$ cat config.mk
export PLATFORM = asap7
export DESIGN_NAME = color_index_encoder
export DESIGN_NICKNAME = d
export VERILOG_FILES = /design/src/rtl/color_index_encoder.sv
export SDC_FILE = /design/constraint.sdc
export NUM_CORES = 1
export LEC_CHECK = 0
export BUFFER_PORTS_ARGS = -buffer_cell BUFx2_ASAP7_75t_R
export CORE_AREA = 1.2 1.2 12.2 12.4
export CORNER = WC
export CTS_BUF_LIST = BUFx2_ASAP7_75t_R
export DETAILED_ROUTE_END_ITERATION = 10
export DIE_AREA = 0 0 13.4 13.6
export PLACE_DENSITY_LB_ADDON = 0.3
export SLEW_MARGIN = 20
export SYNTH_ARGS = -nofsm -noshare
export SYNTH_HDL_FRONTEND = slang
export SYNTH_SLANG_ARGS = --single-unit
$ cat constraint.sdc
# times in ps, capacitances in fF
create_clock -name clk -period 2960 [get_ports clk]
set_input_delay 0 -clock clk [delete_from_list [all_inputs] [get_ports clk]]
set_output_delay 0 -clock clk [all_outputs]
set_load 5 [all_outputs]
$ cat src/rtl/color_index_encoder.sv
// color_index_encoder
//   Maps a 24-bit RGB pixel to the index of the nearest palette colour.
//   Nearest means smallest Manhattan distance |dR|+|dG|+|dB|.
//   The search checks one palette entry per clock:
//     RED, GREEN, BLUE, WHITE, BLACK (k = 0..4).
//   Ties go to the lowest k.
//   The palette indices use the 8-bit RGB332 VRAM colour byte encoding.
//   Optional feature macro: COLOR_ENC_CACHE_EN.
//     When defined, a 1-entry result cache lets a repeat of the last
//     searched pixel skip the search.
//
// Handshakes (both sides): a transfer occurs on a rising edge where valid
//   and ready are both 1. A producer holds valid and its payload steady
//   until that edge. out_index/out_dist/out_exact are stable while
//   out_valid=1. in_ready is high only in IDLE, so a new pixel is never
//   accepted on the same edge that a result is handed off.
module color_index_encoder #(
    parameter int NUM_COLORS = 5,
    parameter int IDX_W      = 8,
    parameter int DIST_W     = 10
) (
    input  logic              clk,
    input  logic              rst,
    input  logic              in_valid,
    output logic              in_ready,
    input  logic [23:0]       in_rgb,
    output logic              out_valid,
    input  logic              out_ready,
    output logic [IDX_W-1:0]  out_index,
    output logic [DIST_W-1:0] out_dist,
    output logic              out_exact,
    output logic [1:0]        dbg_state
);

    localparam logic [IDX_W-1:0] IDX_RED   = IDX_W'(8'hE0);
    localparam logic [IDX_W-1:0] IDX_GREEN = IDX_W'(8'h1C);
    localparam logic [IDX_W-1:0] IDX_BLUE  = IDX_W'(8'h03);
    localparam logic [IDX_W-1:0] IDX_WHITE = IDX_W'(8'hFF);
    localparam logic [IDX_W-1:0] IDX_BLACK = IDX_W'(8'h00);
    localparam logic [2:0]       K_LAST    = 3'(NUM_COLORS - 1);

    typedef enum logic [1:0] {
        IDLE   = 2'd0,
        SEARCH = 2'd1,
        DONE   = 2'd2
    } state_t;

    state_t             state, state_nxt;
    logic [2:0]         k;
    logic [23:0]        rgb_q;
    logic [DIST_W-1:0]  best_dist;
    logic [IDX_W-1:0]   best_idx;

    logic               accept;
    logic               handoff;
    logic               cache_hit;
    logic [23:0]        pal_rgb;
    logic [IDX_W-1:0]   pal_idx;
    logic [7:0]         dr, dg, db;
    logic [DIST_W-1:0]  d;
    logic               better;
    logic [DIST_W-1:0]  fin_dist;
    logic [IDX_W-1:0]   fin_idx;

`ifdef COLOR_ENC_CACHE_EN
    logic               cache_vld;
    logic [23:0]        cache_rgb;
    logic [IDX_W-1:0]   cache_idx;
    logic [DIST_W-1:0]  cache_dist;
`endif

    assign accept  = in_valid && (state == IDLE);
    assign handoff = out_ready && (state == DONE);

`ifdef COLOR_ENC_CACHE_EN
    assign cache_hit = cache_vld && (in_rgb == cache_rgb);
`else
    assign cache_hit = 1'b0;
`endif

    // Palette entry k: colour value and its VRAM index
    always_comb begin
        pal_rgb = 24'h000000;
        pal_idx = IDX_BLACK;
        case (k)
            3'd0:    begin pal_rgb = 24'hFF0000; pal_idx = IDX_RED;   end
            3'd1:    begin pal_rgb = 24'h00FF00; pal_idx = IDX_GREEN; end
            3'd2:    begin pal_rgb = 24'h0000FF; pal_idx = IDX_BLUE;  end
            3'd3:    begin pal_rgb = 24'hFFFFFF; pal_idx = IDX_WHITE; end
            default: begin pal_rgb = 24'h000000; pal_idx = IDX_BLACK; end
        endcase
    end

    // Manhattan distance of the latched pixel to entry k; strict-less compare keeps the lowest k on ties
    always_comb begin
        dr = (rgb_q[23:16] > pal_rgb[23:16]) ? rgb_q[23:16] - pal_rgb[23:16]
                                             : pal_rgb[23:16] - rgb_q[23:16];
        dg = (rgb_q[15:8] > pal_rgb[15:8]) ? rgb_q[15:8] - pal_rgb[15:8]
                                           : pal_rgb[15:8] - rgb_q[15:8];
        db = (rgb_q[7:0] > pal_rgb[7:0]) ? rgb_q[7:0] - pal_rgb[7:0]
                                         : pal_rgb[7:0] - rgb_q[7:0];
        d        = DIST_W'(dr) + DIST_W'(dg) + DIST_W'(db);
        better   = (d < best_dist);
        fin_dist = better ? d : best_dist;
        fin_idx  = better ? pal_idx : best_idx;
    end

    // State register
    always_ff @(posedge clk) begin
        if (rst) state <= IDLE;
        else     state <= state_nxt;
    end

    // Next-state logic
    always_comb begin
        state_nxt = state;
        case (state)
            IDLE:    if (accept)        state_nxt = cache_hit ? DONE : SEARCH;
            SEARCH:  if (k == K_LAST)   state_nxt = DONE;
            DONE:    if (handoff)       state_nxt = IDLE;
            default:                    state_nxt = IDLE;
        endcase
    end

    // Handshake outputs decoded from state
    always_comb begin
        in_ready  = (state == IDLE);
        out_valid = (state == DONE);
        dbg_state = state;
    end

    // Search datapath: latch pixel, step through the palette, publish the result
    always_ff @(posedge clk) begin
        if (rst) begin
            k         <= 3'd0;
            rgb_q     <= 24'h000000;
            best_dist <= '1;
            best_idx  <= IDX_BLACK;
            out_index <= IDX_BLACK;
            out_dist  <= '0;
            out_exact <= 1'b0;
        end else begin
            case (state)
                IDLE: begin
                    if (accept) begin
                        rgb_q     <= in_rgb;
                        best_dist <= '1;
                        k         <= 3'd0;
`ifdef COLOR_ENC_CACHE_EN
                        if (cache_hit) begin
                            out_index <= cache_idx;
                            out_dist  <= cache_dist;
                            out_exact <= (cache_dist == '0);
                        end
`endif
                    end
                end
                SEARCH: begin
                    best_dist <= fin_dist;
                    best_idx  <= fin_idx;
                    if (k == K_LAST) begin
                        k         <= 3'd0;
                        out_index <= fin_idx;
                        out_dist  <= fin_dist;
                        out_exact <= (fin_dist == '0);
                    end else begin
                        k <= k + 3'd1;
                    end
                end
                default: ;
            endcase
        end
    end

`ifdef COLOR_ENC_CACHE_EN
    // Remember the last searched pixel and its result
    always_ff @(posedge clk) begin
        if (rst) begin
            cache_vld  <= 1'b0;
            cache_rgb  <= 24'h000000;
            cache_idx  <= IDX_BLACK;
            cache_dist <= '0;
        end else if (state == SEARCH && k == K_LAST) begin
            cache_vld  <= 1'b1;
            cache_rgb  <= rgb_q;
            cache_idx  <= fin_idx;
            cache_dist <= fin_dist;
        end
    end
`endif

endmodule

$ cat asap7_excerpts/config.mk
# Excerpt of asap7/config.mk
# The design's config.mk overrides what is set with ?=.
export DONT_USE_CELLS          = *x1p*_ASAP7* *xp*_ASAP7*
export DONT_USE_CELLS          += SDF* ICG*
export IO_PLACER_H             ?= M4
export IO_PLACER_V             ?= M5
export MIN_ROUTING_LAYER       ?= M2
export MIN_CLK_ROUTING_LAYER   ?= M4
export MAX_ROUTING_LAYER       ?= M7
$ cat asap7_excerpts/tech.lef
# Excerpt of asap7/lef/asap7_tech_1x_201209.lef
LAYER M2
  TYPE ROUTING ;
  DIRECTION HORIZONTAL ;
  WIDTH 0.018 ;
  PITCH 0.045 0.036 ;
END M2
LAYER M3
  TYPE ROUTING ;
  DIRECTION VERTICAL ;
  PITCH 0.036 ;
  WIDTH 0.018 ;
END M3
LAYER M4
  TYPE ROUTING ;
  DIRECTION HORIZONTAL ;
  PITCH 0.048 ;
  WIDTH 0.024 ;
END M4
LAYER M5
  TYPE ROUTING ;
  DIRECTION VERTICAL ;
  PITCH 0.048 ;
  WIDTH 0.024 ;
END M5
LAYER M6
  TYPE ROUTING ;
  DIRECTION HORIZONTAL ;
  PITCH 0.064 ;
  WIDTH 0.032 ;
END M6
LAYER M7
  TYPE ROUTING ;
  DIRECTION VERTICAL ;
  PITCH 0.064 ;
  WIDTH 0.032 ;
  TYPE ROUTING ;
  DIRECTION VERTICAL ;
END M7
# Excerpt of asap7/lef/asap7sc7p5t_28_R_1x_220121a.lef
SITE asap7sc7p5t
  CLASS CORE ;
  SIZE 0.054 BY 0.270 ;
END asap7sc7p5t
$ cat asap7_excerpts/setRC.tcl
# Excerpt of asap7/setRC.tcl
# kohm/um and fF/um, for estimates until the routed wires are extracted.
set_layer_rc -layer M2 -resistance 4.62311E-02 -capacitance 1.84542E-01
set_layer_rc -layer M3 -resistance 3.63251E-02 -capacitance 1.53955E-01
set_layer_rc -layer M4 -resistance 2.03083E-02 -capacitance 1.89434E-01
set_layer_rc -layer M5 -resistance 1.93005E-02 -capacitance 1.71593E-01
set_layer_rc -layer M6 -resistance 1.18619E-02 -capacitance 1.76146E-01
set_layer_rc -layer M7 -resistance 1.25311E-02 -capacitance 1.47030E-01
set_wire_rc -signal -resistance 3.23151E-02 -capacitance 1.73323E-01
set_wire_rc -clock -resistance 5.13971E-02 -capacitance 1.44549E-01
$ cat asap7_excerpts/cells.lib
/* Excerpt of the cell library that the flow read, with its values unchanged. Cells: for some kinds
   of gate, the type with the most instances after synthesis (run 1). It also covers part of the
   worst setup path after layout (run 1). Some of that path's arcs have their delay table, with only
   the index points near the path's slews and loads. Where several tables fit an arc's edges, the
   slowest sets its delay; tables that set no delay on this path are left out. Units and nominal
   conditions, the same in each file, are given once. Other cells, attributes and tables are
   omitted. */
/* asap7/lib/NLDM/asap7sc7p5t_AO_RVT_SS_nldm_211120.lib.gz */
library (asap7sc7p5t_AO_RVT_SS_nldm_211120) {
  delay_model : table_lookup;
  capacitive_load_unit (1,ff);
  leakage_power_unit : "1pW";
  time_unit : "1ps";
  voltage_unit : "1V";
  nom_temperature : 100;
  nom_voltage : 0.63;
  operating_conditions (PVT_0P63V_100C) {
    process : 1;
    temperature : 100;
    voltage : 0.63;
  }
  lu_table_template (delay_template_7x7_x1) {
    variable_1 : input_net_transition;
    variable_2 : total_output_net_capacitance;
  }
  cell (AOI211x1_ASAP7_75t_R) {
    area : 0.17496;
    pin (Y) {
      direction : output;
      function : "(!A1 * !B * !C) + (!A2 * !B * !C)";
      timing () {
        related_pin : "B";
        timing_sense : negative_unate;
        timing_type : combinational;
        when : "(!A1 * A2 * !C)";
        cell_rise (delay_template_7x7_x1) {
          index_1 ("20, 40");
          index_2 ("0.72, 1.44");
          values ( \
            "22.7881, 29.7859", \
            "26.772, 34.2965" \
          );
        }
      }
    }
    pin (A1) {
      direction : input;
      capacitance : 0.760731;
    }
    pin (A2) {
      direction : input;
      capacitance : 0.842862;
    }
    pin (B) {
      direction : input;
      capacitance : 0.820116;
    }
    pin (C) {
      direction : input;
      capacitance : 0.904409;
    }
  }
}
/* asap7/lib/NLDM/asap7sc7p5t_INVBUF_RVT_SS_nldm_220122.lib.gz */
library (asap7sc7p5t_INVBUF_RVT_SS_nldm_211120) {
  lu_table_template (delay_template_7x7_x1) {
    variable_1 : input_net_transition;
    variable_2 : total_output_net_capacitance;
  }
  cell (BUFx2_ASAP7_75t_R) {
    area : 0.0729;
    leakage_power () {
      value : 1885.9;
    }
    pin (Y) {
      direction : output;
      function : "A";
    }
    pin (A) {
      direction : input;
      capacitance : 0.5065;
    }
  }
  cell (INVx1_ASAP7_75t_R) {
    area : 0.04374;
    pin (Y) {
      direction : output;
      function : "!A";
      timing () {
        related_pin : "A";
        timing_sense : negative_unate;
        timing_type : combinational;
        cell_fall (delay_template_7x7_x1) {
          index_1 ("160, 320");
          index_2 ("0.72, 1.44");
          values ( \
            "32.7812, 43.8698", \
            "43.8774, 59.4999" \
          );
        }
      }
    }
    pin (A) {
      direction : input;
      capacitance : 0.578766;
    }
  }
}
/* asap7/lib/NLDM/asap7sc7p5t_OA_RVT_SS_nldm_211120.lib.gz */
library (asap7sc7p5t_OA_RVT_SS_nldm_211120) {
  lu_table_template (delay_template_7x7_x1) {
    variable_1 : input_net_transition;
    variable_2 : total_output_net_capacitance;
  }
  cell (OA31x2_ASAP7_75t_R) {
    area : 0.2187;
    pin (Y) {
      direction : output;
      function : "(A1 * B1) + (A2 * B1) + (A3 * B1)";
      timing () {
        related_pin : "A2";
        timing_sense : positive_unate;
        timing_type : combinational;
        cell_rise (delay_template_7x7_x1) {
          index_1 ("40, 80");
          index_2 ("5.76, 11.52");
          values ( \
            "65.3906, 84.649", \
            "77.4317, 96.7487" \
          );
        }
      }
    }
    pin (A1) {
      direction : input;
      capacitance : 0.82115;
    }
    pin (A2) {
      direction : input;
      capacitance : 0.825409;
    }
    pin (A3) {
      direction : input;
      capacitance : 1.00409;
    }
    pin (B1) {
      direction : input;
      capacitance : 0.466158;
    }
  }
}
/* asap7/lib/NLDM/asap7sc7p5t_SEQ_RVT_SS_nldm_220123.lib */
library (asap7sc7p5t_SEQ_RVT_SS_nldm_220123) {
  lu_table_template (delay_template_7x7) {
    variable_1 : input_net_transition;
    variable_2 : total_output_net_capacitance;
  }
  cell (DFFHQNx1_ASAP7_75t_R) {
    area : 0.2916;
    leakage_power () {
      value : 3148.24;
    }
    pin (QN) {
      direction : output;
      function : "IQN";
      timing () {
        related_pin : "CLK";
        timing_sense : non_unate;
        timing_type : rising_edge;
        cell_rise (delay_template_7x7) {
          index_1 ("20, 40, 80, 160");
          index_2 ("2.88, 5.76, 11.52");
          values ( \
            "94.5251, 115.641, 153.635", \
            "101.323, 122.435, 160.434", \
            "111.686, 132.8, 170.79", \
            "126.389, 147.51, 185.513" \
          );
        }
      }
    }
    pin (CLK) {
      direction : input;
      capacitance : 0.446638;
    }
    pin (D) {
      direction : input;
      capacitance : 0.524726;
    }
    ff (IQN,IQNN) {
      clocked_on : "CLK";
      next_state : "!D";
    }
  }
}
/* asap7/lib/NLDM/asap7sc7p5t_SIMPLE_RVT_SS_nldm_211120.lib.gz */
library (asap7sc7p5t_SIMPLE_RVT_SS_nldm_211120) {
  lu_table_template (delay_template_7x7_x1) {
    variable_1 : input_net_transition;
    variable_2 : total_output_net_capacitance;
  }
  cell (FAx1_ASAP7_75t_R) {
    area : 0.20412;
    pin (CON) {
      direction : output;
      function : "(!A * !B) + (!A * !CI) + (!B * !CI)";
    }
    pin (SN) {
      direction : output;
      function : "(A * B * !CI) + (A * !B * CI) + (!A * B * CI) + (!A * !B * !CI)";
      timing () {
        related_pin : "A";
        timing_sense : positive_unate;
        timing_type : combinational;
        when : "(B * !CI)";
        cell_fall (delay_template_7x7_x1) {
          index_1 ("20, 40");
          index_2 ("1.44, 2.88, 5.76, 11.52");
          values ( \
            "84.2027, 127.957, 214.757, 389.05", \
            "89.4454, 133.214, 220.498, 394.472" \
          );
        }
      }
    }
    pin (A) {
      direction : input;
      capacitance : 1.68142;
    }
    pin (B) {
      direction : input;
      capacitance : 1.83977;
    }
    pin (CI) {
      direction : input;
      capacitance : 1.3961;
    }
  }
  cell (NAND2x1_ASAP7_75t_R) {
    area : 0.08748;
    leakage_power () {
      value : 1019.9;
    }
    pin (Y) {
      direction : output;
      function : "(!A) + (!B)";
      timing () {
        related_pin : "B";
        timing_sense : negative_unate;
        timing_type : combinational;
        cell_rise (delay_template_7x7_x1) {
          index_1 ("20, 40");
          index_2 ("2.88, 5.76, 11.52");
          values ( \
            "31.8669, 50.5575, 87.4359", \
            "39.2225, 57.8283, 94.6082" \
          );
        }
      }
    }
    pin (A) {
      direction : input;
      capacitance : 0.924899;
    }
    pin (B) {
      direction : input;
      capacitance : 0.924444;
    }
  }
  cell (XNOR2x2_ASAP7_75t_R) {
    area : 0.16038;
    pin (Y) {
      direction : output;
      function : "(A * B) + (!A * !B)";
      timing () {
        related_pin : "A";
        timing_sense : negative_unate;
        timing_type : combinational;
        when : "!B";
        cell_fall (delay_template_7x7_x1) {
          index_1 ("80, 160");
          index_2 ("1.44, 2.88");
          values ( \
            "70.9354, 76.5282", \
            "83.8612, 89.4026" \
          );
        }
      }
    }
    pin (A) {
      direction : input;
      capacitance : 0.902191;
    }
    pin (B) {
      direction : input;
      capacitance : 0.858791;
    }
  }
}
### After elaboration in Yosys (flattened, before gate mapping)

Cells that the tools add are included.

* register bits after elaboration: 66
* bits of input ports: 28
* output and inout bits: 23
* logic and storage cells: 56

* $add $sub $neg: 9
* $lt $le $gt $ge: 4
* eq/ne operators: 9
* muxes and demuxes: 16
* reductions and logical operators: 10

Operator list (count)
* one-hot mux 24 bit (4 select lines): 1
* subtractor 8 bit: 6
* two-way mux 8 bit: 4
* one-hot mux 8 bit (4 select lines): 1
* > comparator 8 bit: 3
* two-way mux 10 bit: 2
* one-hot mux 10 bit (2 select lines): 1
* adder 9 x 8 -> 10 bit: 1
* logical NOT 10 bit: 1
* less-than comparator 10 bit: 1
* adder 8 x 8 -> 9 bit: 1
* == test 3 x 2 -> 1 bit (second input constant): 2
* two-way mux 2 bit: 3
* two-way mux 3 bit: 2
* one-hot mux 2 bit (3 select lines): 1
* one-hot mux 3 bit (2 select lines): 1
* AND reduction 2 bit: 3
* != test 2 x 1 -> 1 bit (second input constant): 2
* adder 3 x 1 -> 3 bit (second input constant): 1
* == test 3 x 1 -> 1 bit (second input constant): 1
* == test 3 bit (second input constant): 1
* logical NOT 3 bit: 1
* AND reduction 3 bit: 1
* == test 2 x 1 -> 1 bit (second input constant): 1
* 5 further kinds: 6

### Logic depth before layout (Yosys ltp)

Gate-level depths: netlist (run 1).

* depth in word-level cells: 9
* depth in mapped cells: 19
* depth with buffers taken out: 16

### Least setup slack after synthesis (run 1)

No wires, ideal clock.

* path type: register to register
* start: register k[0]
* end: register out_exact
* arrival time: 1051.8 ps
* setup slack: 1897.3 ps
* cell stages (with the launch flop): 18
* buffers on the path: 2
* clock period less this slack: 1062.7 ps
* cell sequence: DFFHQNx1 BUFx2 XNOR2x2 NAND2x1 XNOR2x2 FAx1 AND2x2 FAx1 INVx1 AO221x1 AO221x1 AO33x2 AOI221x1 OA31x2 BUFx6f NOR3x1 OA221x2 AO33x2

* word-level cells in the longest chain between the ends: 9
* elaborated cells on any way between the ends: 24

RTL lines
* start, declared: line 49 `logic [2:0] k;`
* start signal, assigned: line 167 `k <= k + 3'd1;`
* == test 3 x 2 -> 1 bit (tied with other cells): line 85 `case (k)`
* one-hot mux 24 bit (4 select lines): line 85
* subtractor 8 bit (tied with other cells): line 97 `: pal_rgb[23:16] - rgb_q[23:16];`
* two-way mux 8 bit, on equally long branches: line 96, 98
* adder 8 x 8 -> 9 bit: line 102 `d = DIST_W'(dr) + DIST_W'(dg) + DIST_W'(db);`
* adder 9 x 8 -> 10 bit: line 102
* less-than comparator 10 bit: line 103 `better = (d < best_dist);`
* two-way mux 10 bit: line 104 `fin_dist = better ? d : best_dist;`
* logical NOT 10 bit: line 165 `out_exact <= (fin_dist == '0);`
* end signal, assigned: line 165
* end, declared: line 31 `output logic out_exact,`

Parallel ways exist; a longest one is shown, timed or not.
A chain may end at the register's enable or synchronous reset.

### Worst setup path in the final report (run 1)

* start: register k[0]
* end: register out_index[3]

* word-level cells in the longest chain between the ends: 8
* elaborated cells on any way between the ends: 24

RTL lines
* == test 3 x 2 -> 1 bit (tied with other cells): line 85
* one-hot mux 24 bit (4 select lines): line 85
* subtractor 8 bit (tied with other cells): line 97
* two-way mux 8 bit, on equally long branches: line 96, 98
* adder 8 x 8 -> 9 bit: line 102
* adder 9 x 8 -> 10 bit: line 102
* less-than comparator 10 bit: line 103
* two-way mux 8 bit: line 105 `fin_idx = better ? pal_idx : best_idx;`
* end signal, assigned: line 163 `out_index <= fin_idx;`
* end, declared: line 29 `output logic [IDX_W-1:0] out_index,`

Parallel ways exist; a longest one is shown, timed or not.

### The excerpt's cells in the synthesized netlist (run 1)

Cells by type
* DFFHQNx1: count 66, area 19.246 um^2
* BUFx2: count 55, area 4.010 um^2
* NAND2x1: count 50, area 4.374 um^2
* INVx1: count 46, area 2.012 um^2
* XNOR2x2: count 33, area 5.293 um^2
* AOI211x1: count 13, area 2.274 um^2
* FAx1: count 9, area 1.837 um^2
* OA31x2: count 2, area 0.437 um^2
* types not in the excerpt (25): count 171, area 19.421 um^2
* all cells: count 445, area 58.903 um^2

### Cell delays on the worst setup path of the routed design (run 1)

Loads are pin plus wire capacitance. Wire resistance can move a delay away from a plain table lookup.

* path type: register to register
* clock arrival at the launching flip-flop: 95.1 ps

Arcs
* DFFHQNx1: arc CLK -> QN, edge in and out rise -> rise, wire delay to the input 0.0 ps, input slew 48.0 ps, load capacitance 5.35 fF, cell delay 121.2 ps
* XNOR2x2: arc A -> Y, edge in and out rise -> fall, wire delay to the input 0.6 ps, input slew 94.5 ps, load capacitance 1.79 fF, cell delay 74.6 ps
* NAND2x1: arc B -> Y, edge in and out fall -> rise, wire delay to the input 0.1 ps, input slew 21.9 ps, load capacitance 8.91 fF, cell delay 70.5 ps
* XNOR2x2: arc B -> Y, edge in and out rise -> fall, wire delay to the input 1.5 ps, input slew 147.0 ps, load capacitance 1.92 fF, cell delay 80.7 ps
* FAx1: arc A -> SN, edge in and out fall -> fall, wire delay to the input 0.2 ps, input slew 23.0 ps, load capacitance 3.08 fF, cell delay 133.8 ps
* AND2x2: arc B -> Y, edge in and out fall -> fall, wire delay to the input 0.1 ps, input slew 148.9 ps, load capacitance 1.52 fF, cell delay 65.4 ps
* FAx1: arc CI -> SN, edge in and out fall -> rise, wire delay to the input 0.1 ps, input slew 21.2 ps, load capacitance 3.63 fF, cell delay 135.0 ps
* INVx1: arc A -> Y, edge in and out rise -> fall, wire delay to the input 0.3 ps, input slew 190.3 ps, load capacitance 0.49 fF, cell delay 31.1 ps
* AO221x1: arc A2 -> Y, edge in and out fall -> fall, wire delay to the input 0.0 ps, input slew 38.1 ps, load capacitance 0.58 fF, cell delay 50.6 ps
* AO221x1: arc B1 -> Y, edge in and out fall -> fall, wire delay to the input 0.0 ps, input slew 17.5 ps, load capacitance 0.63 fF, cell delay 43.5 ps
* AO33x2: arc B3 -> Y, edge in and out fall -> fall, wire delay to the input 0.1 ps, input slew 18.3 ps, load capacitance 0.90 fF, cell delay 62.8 ps
* AOI221x1: arc A1 -> Y, edge in and out fall -> rise, wire delay to the input 0.1 ps, input slew 21.5 ps, load capacitance 1.55 fF, cell delay 32.8 ps
* OA31x2: arc A2 -> Y, edge in and out rise -> rise, wire delay to the input 0.1 ps, input slew 53.1 ps, load capacitance 7.09 fF, cell delay 73.5 ps
* BUFx10: arc A -> Y, edge in and out rise -> rise, wire delay to the input 0.6 ps, input slew 61.6 ps, load capacitance 13.26 fF, cell delay 52.8 ps
* BUFx10: arc A -> Y, edge in and out rise -> rise, wire delay to the input 1.0 ps, input slew 30.1 ps, load capacitance 13.51 fF, cell delay 42.2 ps
* NAND2x1: arc B -> Y, edge in and out rise -> fall, wire delay to the input 2.7 ps, input slew 31.3 ps, load capacitance 1.58 fF, cell delay 21.0 ps
* OA211x2: arc C -> Y, edge in and out fall -> fall, wire delay to the input 0.1 ps, input slew 25.3 ps, load capacitance 1.11 fF, cell delay 60.7 ps
* AOI211x1: arc B -> Y, edge in and out fall -> rise, wire delay to the input 0.1 ps, input slew 22.3 ps, load capacitance 0.75 fF, cell delay 23.5 ps

* arrival time: 1278.7 ps
* data required time: 3032.2 ps
* setup slack: 1753.5 ps

==> summary.md, run 1 <==
| Metric | Value |
|---|---|
| Status | complete, no violations |
| Initial Util | around half |
| Area Growth Syn to Fin | 16.3% |
| Share of cells above drive strength 1 | a little over half |
| Vias in the first global route | ~3.9k |
| CTS buffer count | 9 |
| Worst skew pair latency | approximately 97 ps |
| Setup Buffers After CTS | 0 |
| Top sig layer | M5 |
| Cells after Synth | around 450 |
| DIE WIDTH | around 13 um |
| Design Power | between 0.00008 and 0.00009 W |
| Bufs on Longest Clock Path | 2 |
| Simple-gate share of the synthesized area | between 10% and 20% |
| DR pass1 iterations | 4 |
| Post-Route WL | 1070 um |
| Routed vias | 4,117 |
| Worst vdd ir | ~660 uV |
| Critical path data arrival time | 1279 ps |
| HPWL Detailed | roughly 730 um |
| First-pass GRT wire length | 1760 um |
| Worst-margin pin slew | between 200 and 250 ps |
| P_int | between 0.00005 and 0.00006 W |
| Syn Area/Cell | around 0.13 um2 |
| Post-synthesis compound-gate area fraction | between 20% and 30% |
| Worst setup EP type | flop |
| Reg power frac | between 20% and 30% |
| WL/cell | ~1.7 um |
| Final Non-Filler Cells | roughly 620 |
| M4 WL post-DR | around 81 um |
| P_leak | between 700 and 800 nW |
| Clk sinks | 66 |
| Final Setup Violations | 0 |
| Sw Ratio | ~38% |
| XOR/XNOR share of the synthesized area | 10.4% |
| DR iter-0 viols | between 100 and 150 |
| Tcrit/Tclk final | between 40% and 50% |
| WL M3 | 509 um |
| Switching Power | 0.0000307 W |
| Slew margin rel. | 32.6% |
| Commonest non-fill, non-tap cells in the layout | BUFx2 (144), DFFHQNx1 (66), NAND2x1 (50) |
| Final instance area | 68.5 um2 |
| Yosys reg bits | 66 |
| Post-synth net total | 482 |
| FMAX | approximately 830 MHz |
| Final min period | 1207 ps |
| Adder-Cell Fraction of Synth Area | under 10% |
| Final Hold Vio Count | 0 |
| Placed Cells | a little over 500 |
| Post-DRT Antenna Nets | 0 |
| CTS Hold Bufs | 82 |
| Unique masters post-synth | 33 |
| CP Max Fanout | 20 |
| Main combinational cell family by area after synthesis | compound AO/OA/AOI/OAI gates |
| Die height | ~14 um |
| Most common cell after layout, fill and taps aside | BUFx2 |
| Type of the worst setup path | reg2reg |
| Pwr Density | around 1200 nW/um2 |
| Post-CTS sizing | 0 |
| CORE AREA | 118 um2 |
| Largest net degree at the start of global routing | 43 |
| # IOs | 51 |
| CTS root buf | BUFx2 |
| Clock power frac | about 12% |
| Clock skew | 8.97 ps |
| Warnings, synthesis | 1 |
| Total grt overflow | 0 |
| Data required, critical path | a little over 3000 ps |
| PortBufs | 50 |
| RSZ-0062 raised after global routing | false |
| Gpl congestion | between 0.5 and 0.6 |
| Die ar. | 182 um2 |
| Vias per cell | between 6 and 7 |
| DRC | 0 |
| Htree depth | 3 |
| Hold crit path type | in2reg |
| Element type at the critical path start | flop |
| Setup TNS Final | 0 ps |
| Post-synthesis cell area | 58.9 um2 |
| DRT M2 WL | ~450 um |
| Rows | 40 |
| Final net count | roughly 580 |
| GRT Util Overall | under 10% |
| Clock slew at reported path FFs | around 48 ps |
| Combinational share of power | 58.2% |
| Post-synthesis sequential area ratio | roughly 33% |
| Ant diodes | 0 |
| CTS tree | done |
| Max Cap Viol | 0 |
| Placed inst area | slightly above 60 um2 |
| Pins Over Slew Limit | 0 |
worst max-delay path, cell delays in order (launching register included):
cell,delay (ps)
DFFHQNx1,121
XNOR2x2,75
NAND2x1,70
XNOR2x2,81
FAx1,134
AND2x2,65
FAx1,135
INVx1,31
AO221x1,51
AO221x1,43
AO33x2,63
AOI221x1,33
OA31x2,74
BUFx10,53
BUFx10,42
NAND2x1,21
OA211x2,61
AOI211x1,24
cell usage after synthesis:
| cell | n | area share (%) |
|---|---|---|
| BUFx3 | 1 | 0.15 |
| BUFx6f | 2 | 0.50 |
| AOI211x1 | 13 | 3.9 |
| OA31x2 | 2 | 0.74 |
| OA221x2 | 1 | 0.40 |
| AOI221x1 | 2 | 0.69 |
| FAx1 | 9 | 3.1 |
| AO22x1 | 2 | 0.45 |
| AO22x2 | 1 | 0.25 |
| INVx1 | 46 | 3.4 |
| NOR3x1 | 5 | 1.4 |
| OR3x1 | 3 | 0.45 |
| AO221x1 | 13 | 3.2 |
| AO21x1 | 23 | 3.4 |
| AND2x2 | 17 | 2.5 |
| NOR2x1 | 5 | 0.74 |
| AND3x1 | 6 | 0.89 |
| XNOR2x2 | 33 | 9.0 |
| OR2x2 | 9 | 1.3 |
| OA22x2 | 1 | 0.25 |
| OA21x2 | 8 | 1.4 |
| NAND2x1 | 50 | 7.4 |
| OAI21x1 | 2 | 0.40 |
| XNOR2x1 | 1 | 0.30 |
| AO33x2 | 2 | 0.50 |
| AOI21x1 | 8 | 1.6 |
| BUFx2 | 55 | 6.8 |
| XOR2x2 | 4 | 1.1 |
| MAJx2 | 4 | 0.89 |
| OA211x2 | 47 | 9.3 |
| AOI22x1 | 3 | 0.74 |
| AND4x1 | 1 | 0.17 |
| DFFHQNx1 | 66 | 33 |
power by group through the flow:
stage	clock network, W	registers, W	logic, W
after floorplan	0	0.0000248	0.0000424
after global placement	0	0.0000251	0.0000444
after detailed placement	0	0.0000250	0.0000449
after CTS	0.0000101	0.0000242	0.0000466
after global routing	0.0000108	0.0000243	0.0000499
final	0.0000100	0.0000242	0.0000476
state kept, by name (all words and copies together) (netlist names):
register   count
out_index      8
best_dist     10
rgb_q         24
dbg_state      2
out_exact      1
best_idx       8
k              3
out_dist      10
cell families after synthesis:
group | Yosys count
compound gates | 128
xor+xnor | 38
fa+ha+maj | 13
buf+inv | 104
flops | 66
simple gates | 96
final cells by class:
class	instances	area [um2]
Fill cell	549	49.3
Multi-Input combinational cell	275	33.3
Sequential cell	66	19.2
Timing Repair Buffer	141	10.7
Tap cell	80	2.33
Inverter	46	2.01
Clock buffer	9	0.656
Clock inverter	5	0.306
routing by layer:
layer  GRT usage [%]  vias up
M6                 0        0
M5              2.52        0
M2              16.7     2224
M4              2.31       31
M7                 0        -
M1                 -     1657
M3              14.2      205
metrics by stage:
step                      hold WS [ps]  util [%]  setup slack [ps]
after floorplan                   14.8         -              1897
after global placement            42.0      51.5              1748
after detailed placement          42.9      51.5              1713
after CTS                        0.275      57.4              1704
after global routing              14.2      58.2              1713
final                             22.4      58.2              1754
worst paths after layout:
check / cells after the start / end / slack (ps) / startpoint
min reg2reg: 1 / out_index[0] / 85 / out_index[0]
max reg2reg: 17 / out_index[3] / 1754 / k[0]
max: 17 / out_index[3] / 1754 / k[0]
min: 6 / dbg_state[1] / 22 / rst
(Power assumes the default switching activity.)
==> run 2, diff against run 1 <==
==> constraint.sdc (replaced) <==
# times in ps, capacitances in fF
create_clock -name clk -period 1050 [get_ports clk]
set_input_delay 0 -clock clk [delete_from_list [all_inputs] [get_ports clk]]
set_output_delay 0 -clock clk [all_outputs]
set_load 5 [all_outputs]
==> summary.md, run 2 (synthesis results as in run 1) <==
| Metric | Value |
|---|---|
| Area Growth Syn to Fin | 17.7% |
| Hold crit path type | in2reg |
| Status | complete, no violations |
| Slew margin rel. | 30.0% (-2.6 points) |
| Ant diodes | 0 (unchanged) |
| CTS tree | done |
| Tcrit/Tclk final | 95.8% (+55 points) |
| Commonest non-fill, non-tap cells in the layout | BUFx2 (161), DFFHQNx1 (66), NAND2x1 (49) |
| CTS root buf | BUFx2 |
| Final Non-Filler Cells | 635 (+2.1%) |
| Critical path data arrival time | 1073 ps (-206 ps) |
| Most common cell after layout, fill and taps aside | BUFx2 |
| Total grt overflow | 0 (unchanged) |
| Vias in the first global route | 3,843 (-0.39%) |
| Vias per cell | 6.52 (-1.5%) |
| Reg-to-reg slack, setup | 45 ps (-1709 ps) |
| Largest net degree at the start of global routing | 36 (-16%) |
| Cells along the critical path | XNOR2x2, NAND2x2, XNOR2x2, FAx1, FAx1, XNOR2x2, XNOR2x2, AOI22x1, AO221x1, AO33x2, AOI221x1, OA31x2, BUFx6f, NAND2x1, OA211x2, AOI211x1 |
| Clk sinks | 66 (unchanged) |
| Top reg by flops | rgb_q |
| WL M3 | 483 um (-5.1%) |
| Placed inst area | 61.5 um2 (+1.4%) |
| CORE AREA | 118 um2 (unchanged) |
| First-pass GRT wire length | 1710 um (-2.8%) |
| Max Cap Viol | 0 (unchanged) |
| WP buf/inv | 1 (-2) |
| CTS buffer count | 9 (unchanged) |
| CP Max Fanout | 26 (+30%) |
| Hold path cells | 4 (-2) |
| Share of cells above drive strength 1 | 53.7% (+1.3 points) |
| RSZ-0062 raised after global routing | false |
| DR iter-0 viols | 64 (-51%) |
| Final min period | 1005 ps (-201 ps) |
| Final Setup Violations | 0 (unchanged) |
| Clock skew | 11.4 ps (+2.46 ps) |
| Pins Over Slew Limit | 0 (unchanged) |
| Setup TNS Final | 0 ps (unchanged) |
| CP max stage cell | FAx1 |
| PortBufs | 50 (unchanged) |
| Clock slew at reported path FFs | 54 ps (+6 ps) |
| Max FFs per register | 24 (unchanged) |
| Reg-to-reg startpoint | k[0] |
| Die height | 13.6 um (unchanged) |
| Min-Delay Startpoint | in_valid |
| Hold worst-path end | best_dist[0] |
| P_leak | 807 nW (+1.3%) |
| Type of the worst setup path | reg2reg |
| RR Endpoint | best_idx[1] |
| FMAX | 995 MHz (+20%) |
| Gpl congestion | 0.545 (-5.1%) |
| Worst vdd ir | 1550 uV (+130%) |
| DIE WIDTH | 13.4 um (unchanged) |
| # IOs | 51 (unchanged) |
| Final instance area | 69.3 um2 (+1.1%) |
| Htree depth | 3 (unchanged) |
| Most used cell, CP | XNOR2x2 |
| Crit-path leading delay family | compound AO/OA/AOI/OAI gates |
| HPWL Detailed | 733 um (about the same) |
| WL/cell | 1.62 um (-5.9%) |
| Final net count | 588 (+2.1%) |
| DR pass1 iterations | 4 (unchanged) |
| Pwr Density | 3350 nW/um2 (+180%) |
| Placed Cells | 529 (+1.9%) |
| CP peak stage delay | 129 ps (-6 ps) |
| Post-DRT Antenna Nets | 0 (unchanged) |
| DRT M2 WL | 444 um (-0.67%) |
| Post-Route WL | 1030 um (-3.9%) |
| M4 WL post-DR | 73 um (-9.9%) |
| Top sig layer | M5 |
| Final Hold Vio Count | 0 (unchanged) |
| GRT Util Overall | 7.10% (-0.21 points) |
| Post-CTS sizing | 0 (unchanged) |
| Worst setup EP type | flop |
| Reg2Reg Depth | 16 (-1) |
| Die ar. | 182 um2 (unchanged) |
| Worst skew pair latency | 96 ps (about the same) |
| Bufs on Longest Clock Path | 2 (unchanged) |
| Element type at the critical path start | flop |
| Biggest regs | rgb_q (24), best_dist (10), out_dist (10) |
| Data required, critical path | 1118 ps (-1915 ps) |
| Routed vias | 4,141 (+0.58%) |
| Rows | 40 (unchanged) |
| Worst-margin pin slew | 224 ps (+8.39 ps) |
| DRC | 0 (unchanged) |
| Initial Util | 50.0% (unchanged) |
==> run 2: cell types whose count changed in the layout (fill, tap and decap cells not counted) <==
| cell | previous run | this run |
|---|---|---|
| BUFx10 | 2 | 0 |
| BUFx2 | 144 | 161 |
| INVx2 | 4 | 1 |
| INVx3 | 1 | 2 |
| NAND2x1 | 50 | 49 |
| NAND2x2 | 0 | 1 |
==> run 2: routing by layer <==
metal | track usage, % | vias up
M1 | - | 1680
M2 | 16.8 | 2268
M3 | 13.5 | 159
M4 | 2.15 | 34
M5 | 2.23 | 0
M6 | 0 | 0
M7 | 0 | -
==> run 2: worst max-delay path by stage <==
| stage | start | to | slack (ps) | cells past startpoint |
|---|---|---|---|---|
| 2_1_floorplan | k[0] | out_exact | 16 | 17 |
| 3_3_place_gp | k[0] | out_index[4] | 5 | 16 |
| 4_1_cts | k[0] | best_idx[1] | 12 | 16 |
| 6_report | k[0] | best_idx[1] | 45 | 16 |
| 5_1_grt | k[0] | out_index[6] | 0.5 | 16 |
| 3_5_place_dp | k[0] | out_index[4] | -11 | 16 |
==> run 2: cell type report <==
class	count	area [um2]
flip-flops and latches	66	19.2
multi-input cells	275	33.3
well taps	80	2.33
repair buffers	153	11.3
fillers	568	48.5
inverters	46	2.01
clock buffers	12	0.875
clock inverters	3	0.204
==> run 2: per-stage QoR <==
| stage | util (%) | hold slack, ps | setup slack, ps | power, W |
|---|---|---|---|---|
| detailed placement | 52.2 | 44.5 | -10.6 | 0.000199 |
| CTS | 58.4 | 18.7 | 11.6 | 0.000232 |
| global route | 58.8 | 17.4 | 0.537 | 0.000242 |
| finish | 58.8 | 24.2 | 44.5 | 0.000232 |
| floorplan | - | 14.8 | 16.1 | 0.000188 |
| global placement | 52.2 | 42.1 | 5.11 | 0.000197 |
==> run 2: repair_timing <==
item / CTS / global route
hold endpoints to repair: 49 / 0
setup buffers: 2 / 4
hold buffers: 83 / 0
setup endpoints to repair: 21 / 23
cloned: 0 / 0
pin swaps: 2 / 1
==> run 2: where the power goes <==
group	switching [W]	internal, W	total (W)	leakage, nW
logic	0.0000634	0.0000714	0.000135	610
clock network	0.0000194	0.00000970	0.0000292	14.1
registers	0.00000321	0.0000643	0.0000677	183
==> run 2: worst min-delay path: cells and delay by family <==
| family | cells | cell delay [ps] |
|---|---|---|
| buf+inv | 2 | 50 |
| compound gates | 2 | 95 |
==> run 3, diff against run 2 <==
==> constraint.sdc (replaced) <==
# times in ps, capacitances in fF
create_clock -name clk -period 830 [get_ports clk]
set_input_delay 0 -clock clk [delete_from_list [all_inputs] [get_ports clk]]
set_output_delay 0 -clock clk [all_outputs]
set_load 5 [all_outputs]
==> summary.md, run 3 (synthesis results as in run 1) <==
| Metric | Value |
|---|---|
| Status | finished with violations |
| Failing checks | negative setup slack |
| Gpl congestion | 0.551 (+1.0%) |
| Hold crit path type | in2reg |
| GRT Util Overall | 7.76% (+0.66 points) |
| Dpl ws | -174 ps (-163 ps) |
| WL/cell | 1.56 um (-3.8%) |
| Final Non-Filler Cells | 702 (+11%) |
| Post-DRT Antenna Nets | 0 (unchanged) |
| Total grt overflow | 0 (unchanged) |
| Top reg by flops | rgb_q |
| Fillers | 585 (+3.0%) |
| Most common cell after layout, fill and taps aside | BUFx2 |
| Largest net degree at the start of global routing | 32 (-11%) |
| CORE AREA | 118 um2 (unchanged) |
| CTS buffer count | 9 (unchanged) |
| Die ar. | 182 um2 (unchanged) |
| Area Growth Syn to Fin | 27.1% |
| Max FFs per register | 24 (unchanged) |
| Vias per cell | 6.29 (-3.5%) |
| Worst vdd ir | 2880 uV (+86%) |
| Element type at the critical path start | flop |
| Clk sinks | 66 (unchanged) |
| CP Max Fanout | 11 (-58%) |
| Pins Over Slew Limit | 0 (unchanged) |
| Routed vias | 4,416 (+6.6%) |
| # IOs | 51 (unchanged) |
| CTS root buf | BUFx2 |
| Clock skew | 11.5 ps (+0.0480 ps) |
| Final net count | 654 (+11%) |
| Worst setup EP type | flop |
| Bufs on Longest Clock Path | 2 (unchanged) |
| CTS tree | done |
| Post-Route WL | 1090 um (+6.3%) |
| Type of the worst setup path | reg2reg |
| HPWL Detailed | 763 um (+4.2%) |
| Die height | 13.6 um (unchanged) |
| Worst-margin pin slew | 201 ps (-23.4 ps) |
| P_leak | 904 nW (+12%) |
| Worst skew pair latency | 102 ps (+6 ps) |
| Placed inst area | 65.6 um2 (+6.7%) |
| Critical path data arrival time | 1039 ps (-34 ps) |
| Placed Cells | 584 (+10%) |
| DR iter-0 viols | 108 (+69%) |
| Biggest regs | rgb_q (24), best_dist (10), out_dist (10) |
| Htree depth | 3 (unchanged) |
| RSZ-0062 raised after global routing | true |
| Tcrit/Tclk final | 116% (+20 points) |
| Final Hold Vio Count | 0 (unchanged) |
| Rows | 40 (unchanged) |
| Final Setup Violations | 35 (+35) |
| Ant diodes | 0 (unchanged) |
| Slew margin rel. | 37.3% (+7.3 points) |
| Pwr Density | 4460 nW/um2 (+33%) |
| Share of cells above drive strength 1 | 59.2% (+5.5 points) |
| FMAX | 1040 MHz (+4.8%) |
| Max Cap Viol | 0 (unchanged) |
| Commonest non-fill, non-tap cells in the layout | BUFx2 (209), DFFHQNx1 (66), OA211x2 (47) |
| Clock slew at reported path FFs | 47 ps (-7 ps) |
| DRC | 0 (unchanged) |
| Vias in the first global route | 4,262 (+11%) |
| First-pass GRT wire length | 1850 um (+8.3%) |
| Final min period | 959 ps (-46.0 ps) |
| Reg-to-reg slack, setup | -129 ps (-174 ps) |
| PortBufs | 50 (unchanged) |
| DR pass1 iterations | 3 (-1) |
| Initial Util | 50.0% (unchanged) |
| Worst setup margin | -129 ps (-174 ps) |
| DIE WIDTH | 13.4 um (unchanged) |
| Data required, critical path | 909 ps (-208 ps) |
| Final instance area | 74.8 um2 (+8.0%) |
[run 3: cell count changes in the layout (fill, tap and decap cells not counted)]
cell and delta:
BUFx4f -1, BUFx2 +48, NAND2x2 +3, INVx4 +1
BUFx6f +4, NAND2x1 -3, INVx3 +1, BUFx3 +14
[run 3: per-layer routing]
layer	global-route usage, %	wire, um	up-vias
M1	-	-	1814
M2	17.2	454	2380
M3	15.1	519	190
M4	2.90	84	32
M5	2.66	34	0
M6	0	0	0
M7	0	0	-
[run 3: final timing paths]
| check | cells after the start | end | from |
|---|---|---|---|
| setup reg to reg | 17 | out_exact | k[0] |
| setup / recovery | 17 | out_exact | k[0] |
| hold / removal | 6 | dbg_state[1] | rst |
| hold reg to reg | 1 | out_index[2] | out_index[2] |
[run 3: metrics by stage]
stage / util [%] / power, W / TNS (ps) / hold slack [ps]
2_1_floorplan: - / 0.000238 / -5945 / 14.8
3_3_place_gp: 55.7 / 0.000278 / -4516 / 42.1
3_5_place_dp: 55.7 / 0.000281 / -5250 / 42.5
4_1_cts: 63.2 / 0.000333 / -4137 / 11.0
5_1_grt: 63.5 / 0.000348 / -5359 / 7.46
6_report: 63.5 / 0.000334 / -4070 / 17.0
[run 3: worst max-delay path: stages, from the launching register on]
cell      delay (ps)
DFFHQNx1          96
XNOR2x2           68
NAND2x2           23
XNOR2x2           63
FAx1              99
AND2x2            49
FAx1              46
XNOR2x2           68
XNOR2x2           50
AOI22x1           18
AO221x1           48
AO33x2            60
AOI221x1          35
OA31x2            64
BUFx6f            40
AND3x1            41
OA221x2           33
AO33x2            42
[run 3: power breakdown]
group | total (W) | leakage, nW | switching [W] | internal (W)
registers | 0.0000854 | 183 | 0.00000384 | 0.0000813
clock network | 0.0000396 | 15.7 | 0.0000273 | 0.0000123
logic | 0.000209 | 706 | 0.0000893 | 0.000119
total | 0.000334 | 904 | 0.000120 | 0.000212
[run 3: cell type report]
class	instances	area [um2]	share of cell area [%]
Timing Repair Buffer	219	16.6	22.2
Multi-Input combinational cell	275	33.5	44.7
Clock buffer	11	0.802	1.07
Clock inverter	5	0.365	0.487
Inverter	46	2.01	2.69
Sequential cell	66	19.2	25.7
Tap cell	80	2.33	3.12
[run 3: repair_timing]
action / CTS / global route
setup buffers: 15 / 2
hold buffers: 82 / 0
endpoints found under the hold margin: 53 / 0
gates resized for setup: 6 / 1
endpoints found under the setup margin: 35 / 35
cloned: 1 / 0
pin swaps: 8 / 10
